==> config.mk <==
export PLATFORM = ihp-sg13g2
export DESIGN_NAME = pipeline_ctrl
export DESIGN_NICKNAME = d
export VERILOG_FILES = /design/src/rtl/rv32i_types.sv /design/src/rtl/pipe_perf_counter.sv /design/src/rtl/pipeline_ctrl.sv
export SDC_FILE = /design/constraint.sdc
export NUM_CORES = 1
export LEC_CHECK = 0
export BUFFER_PORTS_ARGS = -buffer_cell sg13g2_buf_4
export CAP_MARGIN = 20
export CORE_AREA = 24 24 87 90
export CTS_CLUSTER_DIAMETER = 60
export DETAILED_ROUTE_END_ITERATION = 8
export DIE_AREA = 0 0 111 114
export GPL_ROUTABILITY_DRIVEN = 0
export HOLD_SLACK_MARGIN = 0.1
export PLACE_DENSITY_LB_ADDON = 0.1
export SYNTH_ARGS = -nofsm -noshare
export SYNTH_HDL_FRONTEND = slang
export SYNTH_SLANG_ARGS = --single-unit
==> constraint.sdc <==
create_clock -name clk_i -period 0.8 [get_ports clk_i]
set_input_delay 0.08 -clock clk_i [delete_from_list [all_inputs] [get_ports clk_i]]
set_output_delay 0.08 -clock clk_i [all_outputs]
set_load 0.1 [all_outputs]
==> src/rtl/rv32i_types.sv <==
// Shared rv32i pipeline types: the per-stage load/flush control bundle used by the hazard controller.
package rv32i_types;

    localparam int REG_ADDR_W = 5;
    localparam int PERF_W     = 32;

    typedef struct packed {
        logic pc_load;
        logic pc_sel;
        logic ifid_load;
        logic ifid_flush;
        logic idex_load;
        logic idex_flush;
        logic exmem_load;
        logic exmem_flush;
        logic memwb_load;
        logic memwb_flush;
    } pipe_ctrl_t;

    // Source operand collides with a non-x0 destination.
    function automatic logic reg_conflict(input logic [REG_ADDR_W-1:0] rd,
                                          input logic [REG_ADDR_W-1:0] rs,
                                          input logic                  use_rs);
        return use_rs && (rd != '0) && (rs == rd);
    endfunction

endpackage

==> src/rtl/pipe_perf_counter.sv <==
// Saturating 32-bit event counter with enable; only built when PIPE_CTRL_PERF_EN is defined.
`ifdef PIPE_CTRL_PERF_EN
module pipe_perf_counter
    import rv32i_types::*;
(
    input  logic              clk_i,
    input  logic              rst_ni,
    input  logic              en_i,
    output logic [PERF_W-1:0] cnt_o
);

    logic [PERF_W-1:0] cnt_q;
    logic [PERF_W-1:0] cnt_d;

    always_comb begin
        cnt_d = cnt_q;
        if (en_i && (cnt_q != '1)) begin
            cnt_d = cnt_q + 1'b1;
        end
    end

    always_ff @(posedge clk_i) begin
        if (!rst_ni) begin
            cnt_q <= '0;
        end else begin
            cnt_q <= cnt_d;
        end
    end

    assign cnt_o = cnt_q;

endmodule
`endif

==> src/rtl/pipeline_ctrl.sv <==
// Hazard/stall controller for the 5-stage rv32i pipeline (memory stalls, branch redirects, load-use).
// Optional performance counters are enabled with the PIPE_CTRL_PERF_EN macro.
module pipeline_ctrl
    import rv32i_types::*;
(
    input  logic                  clk_i,
    input  logic                  rst_ni,
    input  logic                  imem_req_i,
    input  logic                  imem_resp_i,
    input  logic                  dmem_req_i,
    input  logic                  dmem_resp_i,
    input  logic                  br_taken_i,
    input  logic                  idex_mem_read_i,
    input  logic [REG_ADDR_W-1:0] idex_rd_addr_i,
    input  logic [REG_ADDR_W-1:0] ifid_rs1_addr_i,
    input  logic [REG_ADDR_W-1:0] ifid_rs2_addr_i,
    input  logic                  ifid_use_rs1_i,
    input  logic                  ifid_use_rs2_i,
    output logic                  pc_load_o,
    output logic                  pc_sel_o,
    output logic                  ifid_load_o,
    output logic                  ifid_flush_o,
    output logic                  idex_load_o,
    output logic                  idex_flush_o,
    output logic                  exmem_load_o,
    output logic                  exmem_flush_o,
    output logic                  memwb_load_o,
    output logic                  memwb_flush_o,
    output logic                  imem_latch_o
`ifdef PIPE_CTRL_PERF_EN
    ,
    output logic [PERF_W-1:0]     perf_mem_stall_o,
    output logic [PERF_W-1:0]     perf_lu_bubble_o,
    output logic [PERF_W-1:0]     perf_br_flush_o
`endif
);

    logic       imem_done_q, imem_done_d;
    logic       dmem_done_q, dmem_done_d;
    logic       i_ok, d_ok, mem_stall, lu;
    logic       win_stall, win_br, win_lu;
    pipe_ctrl_t ctrl;

    assign i_ok      = ~imem_req_i | imem_resp_i | imem_done_q;
    assign d_ok      = ~dmem_req_i | dmem_resp_i | dmem_done_q;
    assign mem_stall = ~(i_ok & d_ok);

    assign lu = idex_mem_read_i &
                (reg_conflict(idex_rd_addr_i, ifid_rs1_addr_i, ifid_use_rs1_i) |
                 reg_conflict(idex_rd_addr_i, ifid_rs2_addr_i, ifid_use_rs2_i));

    assign win_stall = mem_stall;
    assign win_br    = ~mem_stall & br_taken_i;
    assign win_lu    = ~mem_stall & ~br_taken_i & lu;

    always_comb begin
        ctrl             = '0;
        ctrl.pc_load     = 1'b1;
        ctrl.ifid_load   = 1'b1;
        ctrl.idex_load   = 1'b1;
        ctrl.exmem_load  = 1'b1;
        ctrl.memwb_load  = 1'b1;
        if (win_stall) begin
            // Freeze everything; the WB bubble keeps a held MEM/WB entry from retiring twice.
            ctrl             = '0;
            ctrl.memwb_flush = 1'b1;
        end else if (win_br) begin
            ctrl.pc_sel      = 1'b1;
            ctrl.ifid_flush  = 1'b1;
            ctrl.idex_flush  = 1'b1;
        end else if (win_lu) begin
            ctrl.pc_load     = 1'b0;
            ctrl.ifid_load   = 1'b0;
            ctrl.idex_flush  = 1'b1;
        end
    end

    // Completion flags only accumulate while stalled; any advancing cycle drops them.
    always_comb begin
        imem_done_d = 1'b0;
        dmem_done_d = 1'b0;
        if (mem_stall) begin
            imem_done_d = imem_done_q | imem_resp_i;
            dmem_done_d = dmem_done_q | dmem_resp_i;
        end
    end

    always_ff @(posedge clk_i) begin
        if (!rst_ni) begin
            imem_done_q <= 1'b0;
            dmem_done_q <= 1'b0;
        end else begin
            imem_done_q <= imem_done_d;
            dmem_done_q <= dmem_done_d;
        end
    end

    assign pc_load_o     = rst_ni & ctrl.pc_load;
    assign pc_sel_o      = rst_ni & ctrl.pc_sel;
    assign ifid_load_o   = rst_ni & ctrl.ifid_load;
    assign ifid_flush_o  = rst_ni & ctrl.ifid_flush;
    assign idex_load_o   = rst_ni & ctrl.idex_load;
    assign idex_flush_o  = rst_ni & ctrl.idex_flush;
    assign exmem_load_o  = rst_ni & ctrl.exmem_load;
    assign exmem_flush_o = rst_ni & ctrl.exmem_flush;
    assign memwb_load_o  = rst_ni & ctrl.memwb_load;
    assign memwb_flush_o = rst_ni & ctrl.memwb_flush;
    assign imem_latch_o  = rst_ni & mem_stall & imem_resp_i;

`ifdef PIPE_CTRL_PERF_EN
    pipe_perf_counter u_perf_mem_stall (
        .clk_i  (clk_i),
        .rst_ni (rst_ni),
        .en_i   (win_stall),
        .cnt_o  (perf_mem_stall_o)
    );

    pipe_perf_counter u_perf_lu_bubble (
        .clk_i  (clk_i),
        .rst_ni (rst_ni),
        .en_i   (win_lu),
        .cnt_o  (perf_lu_bubble_o)
    );

    pipe_perf_counter u_perf_br_flush (
        .clk_i  (clk_i),
        .rst_ni (rst_ni),
        .en_i   (win_br),
        .cnt_o  (perf_br_flush_o)
    );
`endif

endmodule
==> ihp-sg13g2_excerpts/config.mk <==
# From ihp-sg13g2/config.mk (excerpt)
# A value set with ?= is a default, which the design's own settings replace.
export DONT_USE_CELLS += \
sg13g2_lgcp_1 \
sg13g2_sighold \
sg13g2_slgcp_1 \
sg13g2_dfrbp_2
export IO_PLACER_V ?= Metal2
export IO_PLACER_H ?= Metal3
export MIN_ROUTING_LAYER    ?= Metal2
export MAX_ROUTING_LAYER    ?= Metal5
==> ihp-sg13g2_excerpts/tech.lef <==
# From ihp-sg13g2/lef/sg13g2_tech.lef (excerpt)
LAYER Metal2
  TYPE ROUTING ;
  DIRECTION VERTICAL ;
  PITCH 0.48 ;
  WIDTH 0.20 ;
END Metal2
LAYER Metal3
  TYPE ROUTING ;
  DIRECTION HORIZONTAL ;
  PITCH 0.42 ;
  WIDTH 0.20 ;
END Metal3
LAYER Metal4
  TYPE ROUTING ;
  DIRECTION VERTICAL ;
  PITCH 0.48 ;
  WIDTH 0.20 ;
END Metal4
LAYER Metal5
  TYPE ROUTING ;
  DIRECTION HORIZONTAL ;
  PITCH 0.42 ;
  WIDTH 0.20 ;
END Metal5
# From ihp-sg13g2/lef/sg13g2_stdcell.lef (excerpt)
SITE CoreSite
  CLASS CORE ;
  SIZE 0.48 BY 3.78 ;
END CoreSite
==> ihp-sg13g2_excerpts/setRC.tcl <==
# From ihp-sg13g2/setRC.tcl (excerpt)
# kohm/um and pF/um, for estimates until the routed wires are extracted.
set_layer_rc -layer Metal2 -resistance 2.53519E-03 -capacitance 1.69121E-04
set_layer_rc -layer Metal3 -resistance 1.54329E-03 -capacitance 1.82832E-04
set_layer_rc -layer Metal4 -resistance 6.31424E-04 -capacitance 1.66454E-04
set_layer_rc -layer Metal5 -resistance 6.84051E-04 -capacitance 8.57431E-05
set_wire_rc -signal -resistance 2.07259E-03 -capacitance 1.73072E-04
set_wire_rc -clock -resistance 2.48603E-03 -capacitance 1.44812E-04
==> ihp-sg13g2_excerpts/cells.lib <==
/* An excerpt, not the whole library; the values are those that the flow read. It holds, for a
   selection of cell families, the type with the most instances after synthesis of the first run. It
   also covers part of the worst setup path after synthesis of the first run. Delay tables are given
   for some arcs of that path. Further tables are examples, with their first few index points only.
   Everything else is left out. */
/* ihp-sg13g2/lib/sg13g2_stdcell_typ_1p20V_25C.lib */
library (sg13g2_stdcell_typ_1p20V_25C) {
  delay_model : table_lookup;
  capacitive_load_unit (1,pf);
  leakage_power_unit : "1pW";
  time_unit : "1ns";
  voltage_unit : "1V";
  input_threshold_pct_fall : 50;
  input_threshold_pct_rise : 50;
  nom_temperature : 25;
  nom_voltage : 1.2;
  output_threshold_pct_fall : 50;
  output_threshold_pct_rise : 50;
  slew_lower_threshold_pct_fall : 20;
  slew_lower_threshold_pct_rise : 20;
  slew_upper_threshold_pct_fall : 80;
  slew_upper_threshold_pct_rise : 80;
  operating_conditions (sg13g2_stdcell_typ_1p20V_25C) {
    process : 1;
    temperature : 25;
    voltage : 1.2;
  }
  power_lut_template (POWER_7x7ds1) {
    variable_1 : input_transition_time;
    variable_2 : total_output_net_capacitance;
  }
  lu_table_template (TIMING_DELAY_7x7ds1) {
    variable_1 : input_net_transition;
    variable_2 : total_output_net_capacitance;
  }
  cell (sg13g2_and2_1) {
    area : 9.072;
    cell_leakage_power : 137.61;
    pin (X) {
      direction : "output";
      function : "(A*B)";
      max_capacitance : 0.3;
      internal_power () {
        related_pin : "B";
        rise_power (POWER_7x7ds1) {
          index_1 ("0.0186, 0.0966, 0.174");
          index_2 ("0.001, 0.0234");
          values ( \
            "0.00794628, 0.00835555", \
            "0.00769558, 0.00806195", \
            "0.00764991, 0.00795531" \
          );
        }
      }
    }
    pin (A) {
      direction : "input";
      capacitance : 0.00254256;
    }
    pin (B) {
      direction : "input";
      capacitance : 0.00253612;
    }
  }
  cell (sg13g2_buf_1) {
    area : 7.2576;
    cell_leakage_power : 110.317;
    pin (X) {
      direction : "output";
      function : "A";
      max_capacitance : 0.3;
      timing () {
        related_pin : "A";
        timing_sense : positive_unate;
        timing_type : combinational;
        cell_rise (TIMING_DELAY_7x7ds1) {
          index_1 ("0.0186, 0.0966, 0.174, 0.3294, 0.6408, 1.263, 2.5074");
          index_2 ("0.001, 0.0234, 0.039, 0.0648, 0.108, 0.18, 0.3");
          values ( \
            "0.0497009, 0.115315, 0.158891, 0.230819, 0.350969, 0.551218, 0.884669", \
            "0.0829743, 0.149228, 0.192875, 0.26469, 0.385024, 0.585176, 0.91895", \
            "0.103788, 0.170779, 0.214343, 0.286279, 0.406452, 0.606907, 0.940268", \
            "0.132908, 0.202704, 0.246186, 0.317797, 0.437829, 0.63809, 0.971759", \
            "0.172056, 0.249008, 0.292117, 0.363637, 0.483223, 0.683356, 1.01661", \
            "0.224761, 0.315172, 0.358203, 0.429152, 0.5489, 0.747993, 1.08054", \
            "0.295565, 0.406667, 0.45348, 0.525325, 0.64542, 0.845755, 1.1786" \
          );
        }
      }
    }
    pin (A) {
      direction : "input";
      capacitance : 0.00226339;
    }
  }
  cell (sg13g2_dfrbpq_1) {
    area : 48.9888;
    pin (Q) {
      direction : "output";
      function : "IQ";
      max_capacitance : 0.3;
      timing () {
        related_pin : "CLK";
        timing_sense : non_unate;
        timing_type : rising_edge;
        cell_rise (TIMING_DELAY_7x7ds1) {
          index_1 ("0.0186, 0.0966, 0.174, 0.3294, 0.6408, 1.263, 2.5074");
          index_2 ("0.001, 0.0234, 0.039, 0.0648, 0.108, 0.18, 0.3");
          values ( \
            "0.156312, 0.221556, 0.264872, 0.336742, 0.456284, 0.655461, 0.98727", \
            "0.193883, 0.259702, 0.303134, 0.374646, 0.494267, 0.693571, 1.02603", \
            "0.219552, 0.28525, 0.328671, 0.400172, 0.519756, 0.718981, 1.05283", \
            "0.258003, 0.323679, 0.367198, 0.438686, 0.558207, 0.75734, 1.0894", \
            "0.313349, 0.378983, 0.422406, 0.494019, 0.613563, 0.812697, 1.14462", \
            "0.389671, 0.455303, 0.498808, 0.570266, 0.689911, 0.889149, 1.22102", \
            "0.492522, 0.55849, 0.601935, 0.673454, 0.793027, 0.992345, 1.32417" \
          );
        }
      }
    }
    pin (CLK) {
      direction : "input";
      capacitance : 0.00276968;
    }
    pin (D) {
      direction : "input";
      capacitance : 0.00141962;
    }
    pin (RESET_B) {
      direction : "input";
      capacitance : 0.00508666;
    }
    ff (IQ,IQN) {
      clear : "RESET_B'";
      clocked_on : "CLK";
      next_state : "D";
    }
  }
  cell (sg13g2_nor2_1) {
    area : 7.2576;
    pin (Y) {
      direction : "output";
      function : "!(A+B)";
      max_capacitance : 0.3;
      timing () {
        related_pin : "A";
        timing_sense : negative_unate;
        timing_type : combinational;
        cell_fall (TIMING_DELAY_7x7ds1) {
          index_1 ("0.0186, 0.0966, 0.174, 0.3294, 0.6408, 1.263, 2.5074");
          index_2 ("0.001, 0.0234, 0.039, 0.0648, 0.108, 0.18, 0.3");
          values ( \
            "0.025147, 0.0766595, 0.111257, 0.168277, 0.263659, 0.422567, 0.687349", \
            "0.0514367, 0.123247, 0.160424, 0.218452, 0.313842, 0.472716, 0.7375", \
            "0.0665129, 0.158645, 0.202051, 0.265063, 0.362905, 0.521918, 0.786488", \
            "0.0866908, 0.21205, 0.267323, 0.343777, 0.45335, 0.618683, 0.883989", \
            "0.113926, 0.290583, 0.365769, 0.466, 0.602317, 0.793894, 1.07699", \
            "0.148626, 0.400171, 0.507214, 0.64446, 0.829718, 1.07396, 1.41199", \
            "0.191444, 0.541828, 0.697173, 0.897456, 1.15292, 1.49153, 1.93182" \
          );
        }
      }
    }
    pin (A) {
      direction : "input";
      capacitance : 0.00304068;
    }
    pin (B) {
      direction : "input";
      capacitance : 0.00291906;
    }
  }
  cell (sg13g2_xor2_1) {
    area : 14.5152;
    cell_leakage_power : 184.817;
    pin (X) {
      direction : "output";
      function : "(A^B)";
      max_capacitance : 0.3;
      internal_power () {
        related_pin : "B";
        rise_power (POWER_7x7ds1) {
          index_1 ("0.0186, 0.0966");
          index_2 ("0.001, 0.0234, 0.039");
          values ( \
            "0.00742155, 0.00698425, 0.00675817", \
            "0.00669373, 0.00663575, 0.00648968" \
          );
        }
      }
    }
    pin (A) {
      direction : "input";
      capacitance : 0.00574527;
    }
    pin (B) {
      direction : "input";
      capacitance : 0.00513561;
    }
  }
}
=== Use of the excerpt's cells after synthesis of the first run ===
{| class="wikitable"
|+ Cells by type
! cell type !! count !! area (µm²)
|-
| xor2_1 || 8 || 116.1
|-
| and2_1 || 6 || 54.4
|-
| buf_1 || 5 || 36.3
|-
| nor2_1 || 4 || 29.0
|-
| dfrbpq_1 || 2 || 98.0
|-
| other types (11) || 16 || 179.6
|-
| all cells || 41 || 513.4
|}

=== Cell delays on the worst setup path before layout of the first run ===
Ideal clock, no wire load.

* Kind: reg2out
* Launch clock arrival: 0.0000 ns

{| class="wikitable"
|+ Arcs
! cell type !! arc !! edge in and out !! input slew (ns) !! fanout !! output load (pF) !! arc delay (ns) !! output arrival (ns)
|-
| dfrbpq_1 || CLK -> Q || rise -> rise || 0.0000 || 1 || 0.0030 || 0.1532 || 0.1532
|-
| nor2_1 || A -> Y || rise -> fall || 0.0249 || 2 || 0.0061 || 0.0394 || 0.1926
|-
| a22oi_1 || A2 -> Y || fall -> rise || 0.0308 || 2 || 0.0049 || 0.0887 || 0.2813
|-
| and2_1 || B -> X || rise -> rise || 0.0822 || 6 || 0.1120 || 0.4117 || 0.6930
|-
| nor2b_1 || B_N -> Y || rise -> rise || 0.4609 || 2 || 0.1023 || 0.7638 || 1.4568
|-
| buf_1 || A -> X || rise -> rise || 0.8419 || 1 || 0.1000 || 0.4823 || 1.9392
|}

* Data arrival time: 1.9392 ns
* Data required time: 0.7200 ns
* Path slack: -1.2192 ns

==> results of run 1 <==
cells by family after synthesis:
logic type | Yosys count | synth area share, %
and+or+nand+nor | 16 | 32.9
AOI/OAI and AO/OA | 4 | 7.76
DFF | 2 | 19.1
other | 2 | 2.83
xor gates and xnor gates | 10 | 28.3
buffers and inverters | 7 | 9.19
tightest hold or removal path: cells and delay by family:
| kind | cells | cell delay [ns] |
|---|---|---|
| AND/OR/NAND/NOR | 2 | 0.07 |
| buffers and inverters | 2 | 0.15 |
cells in the final DEF (no fill, tap or decap), types with 2 or more instances in the layout:
cell	n
and2_1	2
buf_2	4
o21ai_1	2
nor2_2	4
a22oi_1	2
buf_8	5
xnor2_1	2
tiehi	2
buf_1	11
xor2_1	8
and2_2	4
dfrbpq_1	2
buf_16	3
nor4_2	2
buf_4	27
through the flow:
stage	instance area [sq um]	TNS [ns]	std cells	total power, mW
4_1_cts	1290	-1.37	89	0.622
3_5_place_dp	1070	-0.503	81	0.460
2_1_floorplan	599	-2.07	42	0.348
6_report	1280	-1.15	87	0.615
3_3_place_gp	1070	-0.517	81	0.461
5_1_grt	1280	-1.92	87	0.650
power by group:
group | total [mW] | internal (mW) | switching, mW
sequential | 0.143 | 0.142 | 0.00111
clock | 0.105 | 0.0725 | 0.0319
combinational | 0.367 | 0.176 | 0.191
total | 0.615 | 0.390 | 0.224
path summary, 6_finish.rpt:
path,start,depth (start not counted),endpoint
setup / recovery,imem_done_q$_SDFF_PP0_,5,ifid_load_o
hold / removal,rst_ni,4,imem_done_q$_SDFF_PP0_
hold reg to reg,dmem_done_q$_SDFF_PP0_,4,dmem_done_q$_SDFF_PP0_
setup reg to reg,imem_done_q$_SDFF_PP0_,5,dmem_done_q$_SDFF_PP0_
area by class of cell:
type	count	area [sq um]	area share (%)
timing repair buffer	47	735	57.3
multi-input combinational	30	385	30.0
sequential	2	98.0	7.64
clock buffer	3	27.2	2.12
tie	3	21.8	1.70
inverter	2	16.3	1.27
layer usage:
layer | track usage [%] | vias to the layer above | wire length [um]
Metal1 | - | 219 | -
Metal2 | 6.29 | 138 | 1200
Metal3 | 3.64 | 0 | 854
Metal4 | 0 | 0 | 0
Metal5 | 0 | - | 0
state kept, by name, indices dropped and copies added (netlist names):
| signal | flops |
|---|---|
| dmem_done_q | 1 |
| imem_done_q | 1 |
repair_timing:
item / in CTS / in global routing
setup buffers: 5 / 3
resized for setup: 14 / 3
pin swaps: 1 / 1
endpoints found under the setup margin: 10 / 12
==> impl_metrics.ini, run 1 <==
[timing]
max_freq_mhz = 1070
report.final.slew_viol_count = 0
slew_headroom_pct = 94.9
hold_viol_final = 0
tightest_slew_ns = 0.128
finalCriticalPeriod_ns = 0.936
post-route-period-util_pct = 117
final.setup.worst_slack_ns = -0.136
drv_fanout = 0
rsz0062_at_grt = true
timing.hold.ws_ns = 0.205
finClkSkew_ns = 0.00156
setup_viol = 10

[finish]
antenna_cells = 0
utilization_pct = 33.7
num-fill-cells = 271
fin_nets = 114
area.growth.synth_to_final_pct = 150
drive_gt1_share_pct = 59.8

[setup_path]
worstSetupStartpointType = flip-flop
worstPathMaxFanout = 4
worstPathCellList = nor2_2, a22oi_1, and2_2, nor2b_2, buf_8
critPathBufInv = 1
crit_path_end_kind = output port
r2r_slack_ns = 0.09
critical-path-max-stage-delay_ns = 0.17
critPathTopFamily = simple AND/OR/NAND/NOR gates
crit_type = reg -> out
crit_arrival_ns = 0.86
cpMaxStageDelayCell = dfrbpq_1
crit_required_ns = 0.72

[drt]
wl_per_cell_um = 23.6
postRouteAntennaNets = 0
route.detailed.drc = 0
drtIter0Drc = 14
num_vias = 357
routed_via_density = 4.10
dr.pass1.iters = 2
wirelength_mm = 2.05

[die]
dieHeight_um = 114
core-area_sq_mm = 0.00380
dieArea_sq_mm = 0.0127
die-width_um = 111
rows = 16
boundaryPins = 36
tap_cells = 0
start_util_pct = 13.5

[synthesis]
yosysTopAreaCell = xor2_1
synth.top_cell.area_share_pct = 22.6
yosysWarnings = 1
synth_cell_types = 16
ys_seq_area_share_pct = 19.1
ys.flop_type = dfrbpq_1
synth.area.top_cells = xor2_1, dfrbpq_1, and2_1
netlist_instances = 41
ys_ff_latch = 2
synth_area_sq_um = 513
synthTopCellsByCount = xor2_1, and2_1, buf_1
yosysMostFrequentCell = xor2_1
synth.avg_cell_area_sq_um = 12.5

[placed_design]
place_ws_ns = -0.183
io_buffers = 34

[outcome]
violations = negative setup slack
status = complete, but fails checks

[clocking]
cts_buffers = 3
cts_tree = done
ctsHtreeMaxLevel = 1
ctsHoldBuffers = 0
cts.sinks = 2
cts_root_buffer = buf_2
cts.path.max_buffers = 2
clkTransAtPathRegs_ns = 0.02
insertion_delay_ns = 0.13

[power_and_ir_drop]
leakagePower_nw = 168
power_density_mw_per_mm2 = 479
ir_drop_uv = 3830

[global_route]
grt_pass1_vias = 444
grt_first_pass_wirelength_mm = 3.05
grt_use_total_pct = 2.39
grt_max_degree = 5
grt-ovfl-total = 0
antenna_found_initial = 0

[hold_path]
hold_class = in -> reg

[job]
maxCapViolations = 0
Note: power is estimated with default switching activity, not from simulation.
==> run 2, diff against run 1 <==
- MAX_ROUTING_LAYER: default -> Metal4
==> impl_metrics.ini, run 2 (same netlist as run 1, synthesis figures left out) <==
[clocking]
cts_tree = done
cts_buffers = 3
clkTransAtPathRegs_ns = 0.02
cts.path.max_buffers = 2
cts_root_buffer = buf_2
ctsHtreeMaxLevel = 1
insertion_delay_ns = 0.13
cts.sinks = 2
ctsHoldBuffers = 0

[finish]
antenna_cells = 0
reg.largest.list = dmem_done_q (1), imem_done_q (1)
area.growth.synth_to_final_pct = 150
num-fill-cells = 271
drive_gt1_share_pct = 59.8
layout_commonest_cell = buf_4
finalInstanceArea_sq_mm = 0.00128
utilization_pct = 33.7
final_cell_mix = buf_4, buf_1, xor2_1
fin_nets = 114

[timing]
post-route-period-util_pct = 117
max_freq_mhz = 1070
final.setup.worst_slack_ns = -0.138
slew_headroom_pct = 94.9
setup_viol = 10
tightest_slew_ns = 0.128
report.final.slew_viol_count = 0
finalCriticalPeriod_ns = 0.938
rsz0062_at_grt = true
drv_fanout = 0
hold_viol_final = 0
fin_tns_setup_ns = -1.17
finClkSkew_ns = 0.00194

[setup_path]
timing.rr.end = dmem_done_q$_SDFF_PP0_
worstSetupStartpointType = flip-flop
worstRegToRegCells = 5
crit_arrival_ns = 0.86
crit_required_ns = 0.72
rr_startpoint = imem_done_q$_SDFF_PP0_
crit_type = reg -> out
worstPathMaxFanout = 4
crit_path_end_kind = output port
r2r_slack_ns = 0.09

[power_and_ir_drop]
p_clk_share_pct = 17.1
comb_power_share_pct = 59.7
ir_drop_uv = 3830
power_density_mw_per_mm2 = 480
p_seq_share_pct = 23.2
fin_total_pwr_mw = 0.616
leakagePower_nw = 168
p_switching_mw = 0.225
p_int_mw = 0.390
swShare_pct = 36.6

[hold_path]
min_from = rst_ni
min_path_cells = 4
hold_path_end = imem_done_q$_SDFF_PP0_
hold_class = in -> reg

[placed_design]
place_area_sq_mm = 0.00107
place_ws_ns = -0.183
io_buffers = 34

[die]
rows = 16
boundaryPins = 36
dieArea_sq_mm = 0.0127
core-area_sq_mm = 0.00380
start_util_pct = 13.5
die-width_um = 111
dieHeight_um = 114
tap_cells = 0

[global_route]
antenna_found_initial = 0
grt_first_pass_wirelength_mm = 3.07
grt_pass1_vias = 447
grt_use_total_pct = 3.35
grt_max_degree = 5
grt-ovfl-total = 0

[outcome]
status = complete, but fails checks
violations = negative setup slack

[job]
maxCapViolations = 0

[drt]
route.detailed.drc = 0
dr.pass1.iters = 2
wirelength_mm = 2.06
drtIter0Drc = 18
num_vias = 360
postRouteAntennaNets = 0
routed_via_density = 4.14
wl_per_cell_um = 23.6
-- run 2: cell counts in the layout (fill, tap and decap cells not counted) --
Identical to the previous run, type by type.
-- run 2: worst max-delay path by stage --
| stage | startpoint | to | slack [ns] | cells past startpoint |
|---|---|---|---|---|
| 2_1_floorplan | dmem_done_q$_SDFF_PP0_ | pc_load_o | -0.53 | 5 |
| 3_3_place_gp | idex_rd_addr_i[3] | idex_flush_o | -0.18 | 7 |
| 3_5_place_dp | idex_rd_addr_i[3] | idex_flush_o | -0.18 | 7 |
| 4_1_cts | dmem_done_q$_SDFF_PP0_ | pc_load_o | -0.15 | 5 |
| 5_1_grt | imem_done_q$_SDFF_PP0_ | pc_load_o | -0.22 | 5 |
| 6_report | imem_done_q$_SDFF_PP0_ | ifid_load_o | -0.14 | 5 |
-- run 2: power groups by stage --
| stage | clock, mW | sequential, mW | combinational (mW) |
|---|---|---|---|
| floorplan | 0 | 0.144 | 0.205 |
| global placement | 0 | 0.144 | 0.317 |
| detailed placement | 0 | 0.144 | 0.316 |
| CTS | 0.108 | 0.143 | 0.371 |
| global route | 0.122 | 0.143 | 0.386 |
| finish | 0.105 | 0.143 | 0.367 |
-- run 2: final cells by class --
cell class	instances	area (sq um)	share of cell area, %
sequential	2	98.0	7.64
timing repair buffer	47	735	57.3
multi-input combinational	30	385	30.0
tie	3	21.8	1.70
inverter	2	16.3	1.27
clock buffer	3	27.2	2.12
-- run 2: critical path, cell delays in order, from the launching register on --
cell      delay [ns]
dfrbpq_1        0.17
nor2_2          0.03
a22oi_1         0.09
and2_2          0.14
nor2b_2         0.15
buf_8           0.13
-- run 2: timing repair --
action                     4_1_cts  5_1_grt
gates cloned                     0        0
pin swaps                        1        1
resized for setup               14        3
setup buffers                    5        3
setup endpoints to repair       10       12
-- run 2: routing by layer --
layer	GRT usage (%)	routed length, um	vias to the layer above	part of all wire, %
Metal1	-	-	219	-
Metal2	6.36	1200	141	58
Metal3	3.61	861	0	42
Metal4	0	0	0	0
Metal5	-	0	-	0
-- run 2: stage by stage --
stage	cells	hold slack [ns]
6_report	87	0.204
5_1_grt	87	0.206
4_1_cts	89	0.262
3_5_place_dp	81	0.340
3_3_place_gp	81	0.338
2_1_floorplan	42	0.201
==> run 3, diff against run 2 <==
- clock period: 0.8 -> 0.9 ns (I/O delays scaled with it)
==> impl_metrics.ini, run 3 (same netlist as run 1, synthesis figures left out) <==
[die]
tap_cells = 0
start_util_pct = 13.5
dieArea_sq_mm = 0.0127
die-width_um = 111
rows = 16
core-area_sq_mm = 0.00380
boundaryPins = 36
dieHeight_um = 114

[drt]
dr.pass1.iters = 4
routed_via_density = 4.37
route.detailed.drc = 0
wirelength_mm = 2.11
drt-metal2-wl_mm = 1.18
postRouteAntennaNets = 0
wl_metal4_um = 0
wl_per_cell_um = 25.7
drtIter0Drc = 4
num_vias = 358
top_layer = Metal3
dr_wl_metal3_um = 934

[placed_design]
dp.final_hpwl_mm = 1.93
io_buffers = 34

[clocking]
ctsHtreeMaxLevel = 1
cts_buffers = 3
cts.sinks = 2
cts_root_buffer = buf_2
cts_tree = done
insertion_delay_ns = 0.13
ctsHoldBuffers = 0
clkTransAtPathRegs_ns = 0.02
cts.path.max_buffers = 2

[setup_path]
timing.rr.end = dmem_done_q$_SDFF_PP0_
r2r_slack_ns = 0.18
worstRegToRegCells = 5
critical-path-max-stage-delay_ns = 0.20
cpMaxStageDelayCell = or4_1
worstSetupStartpointType = input port
crit_required_ns = 0.81
crit_type = in -> out
rr_startpoint = imem_done_q$_SDFF_PP0_
crit_arrival_ns = 0.85
worstPathMaxFanout = 3
worstPathCellList = buf_4, buf_1, or4_1, o21ai_1, nor3_1, nor2b_2, buf_8
crit_path_end_kind = output port

[power_and_ir_drop]
power_density_mw_per_mm2 = 436
ir_drop_uv = 2970
fin_total_pwr_mw = 0.551
leakagePower_nw = 172

[hold_path]
min_path_cells = 3
hold_class = in -> reg
min_from = dmem_resp_i
hold_path_end = dmem_done_q$_SDFF_PP0_

[timing]
report.final.slew_viol_count = 0
max_freq_mhz = 1060
hold_viol_final = 0
post-route-period-util_pct = 104
final.setup.worst_slack_ns = -0.0394
finalCriticalPeriod_ns = 0.939
rsz0062_at_grt = true
finClkSkew_ns = 0.000676
slew_headroom_pct = 94.9
tightest_slew_ns = 0.128
setup_viol = 9
drv_fanout = 0

[global_route]
grt_pass1_vias = 427
grt_first_pass_wirelength_mm = 2.89
grt-ovfl-total = 0
grt_max_degree = 5
antenna_found_initial = 0
grt_use_total_pct = 3.27

[finish]
utilization_pct = 33.3
reg.largest.list = dmem_done_q (1), imem_done_q (1)
fin_nets = 109
antenna_cells = 0
final_cell_mix = buf_4, xor2_1, buf_8
layout_commonest_cell = buf_4
drive_gt1_share_pct = 59.8
area.growth.synth_to_final_pct = 146

[outcome]
violations = negative setup slack
status = complete, but fails checks

[job]
maxCapViolations = 0
run 3: how the worst max path moves through the flow:
stage,from,to,cells after the start
2_1_floorplan,dmem_done_q$_SDFF_PP0_,pc_load_o,5
3_3_place_gp,idex_rd_addr_i[3],idex_flush_o,7
3_5_place_dp,idex_rd_addr_i[3],idex_flush_o,7
4_1_cts,imem_done_q$_SDFF_PP0_,ifid_flush_o,5
5_1_grt,ifid_rs1_addr_i[3],idex_flush_o,7
6_report,idex_rd_addr_i[1],ifid_load_o,7
run 3: timing repair:
item	4_1_cts	5_1_grt
setup endpoints to repair	9	10
setup buffers	0	1
pin swaps	1	6
resized for setup	8	9
run 3: layout make-up:
| class | count | area, sq um |
|---|---|---|
| sequential | 2 | 98.0 |
| timing repair buffer | 42 | 724 |
| tie | 3 | 21.8 |
| clock buffer | 3 | 27.2 |
| fill | 260 | 2540 |
| inverter | 2 | 16.3 |
| multi-input combinational | 30 | 377 |
run 3: routing by layer:
metal   vias to the layer above  GRT usage [%]
Metal5                        -              -
Metal2                      150           5.36
Metal1                      208              -
Metal4                        0              0
Metal3                        0           4.15
run 3: critical path: cells and delay by family:
kind | cells | cell delay, ns
AO/OA/AOI/OAI | 1 | 0.13
buffers and inverters | 3 | 0.25
AND/OR/NAND/NOR | 3 | 0.37
run 3: metrics by stage:
| step | area (sq um) | setup WS [ns] | TNS (ns) | cells | hold WS (ns) |
|---|---|---|---|---|---|
| finish | 1260 | -0.0394 | -0.259 | 82 | 0.155 |
| detailed placement | 1050 | -0.107 | -0.232 | 78 | 0.291 |
| global route | 1260 | -0.113 | -0.882 | 82 | 0.162 |
| floorplan | 599 | -0.435 | -1.35 | 42 | 0.211 |
| global placement | 1050 | -0.112 | -0.263 | 78 | 0.290 |
| CTS | 1140 | -0.0568 | -0.325 | 81 | 0.153 |
run 3: power breakdown:
part | switching (mW) | internal [mW]
Sequential | 0.000981 | 0.126
Clock | 0.0288 | 0.0645
Combinational | 0.169 | 0.162
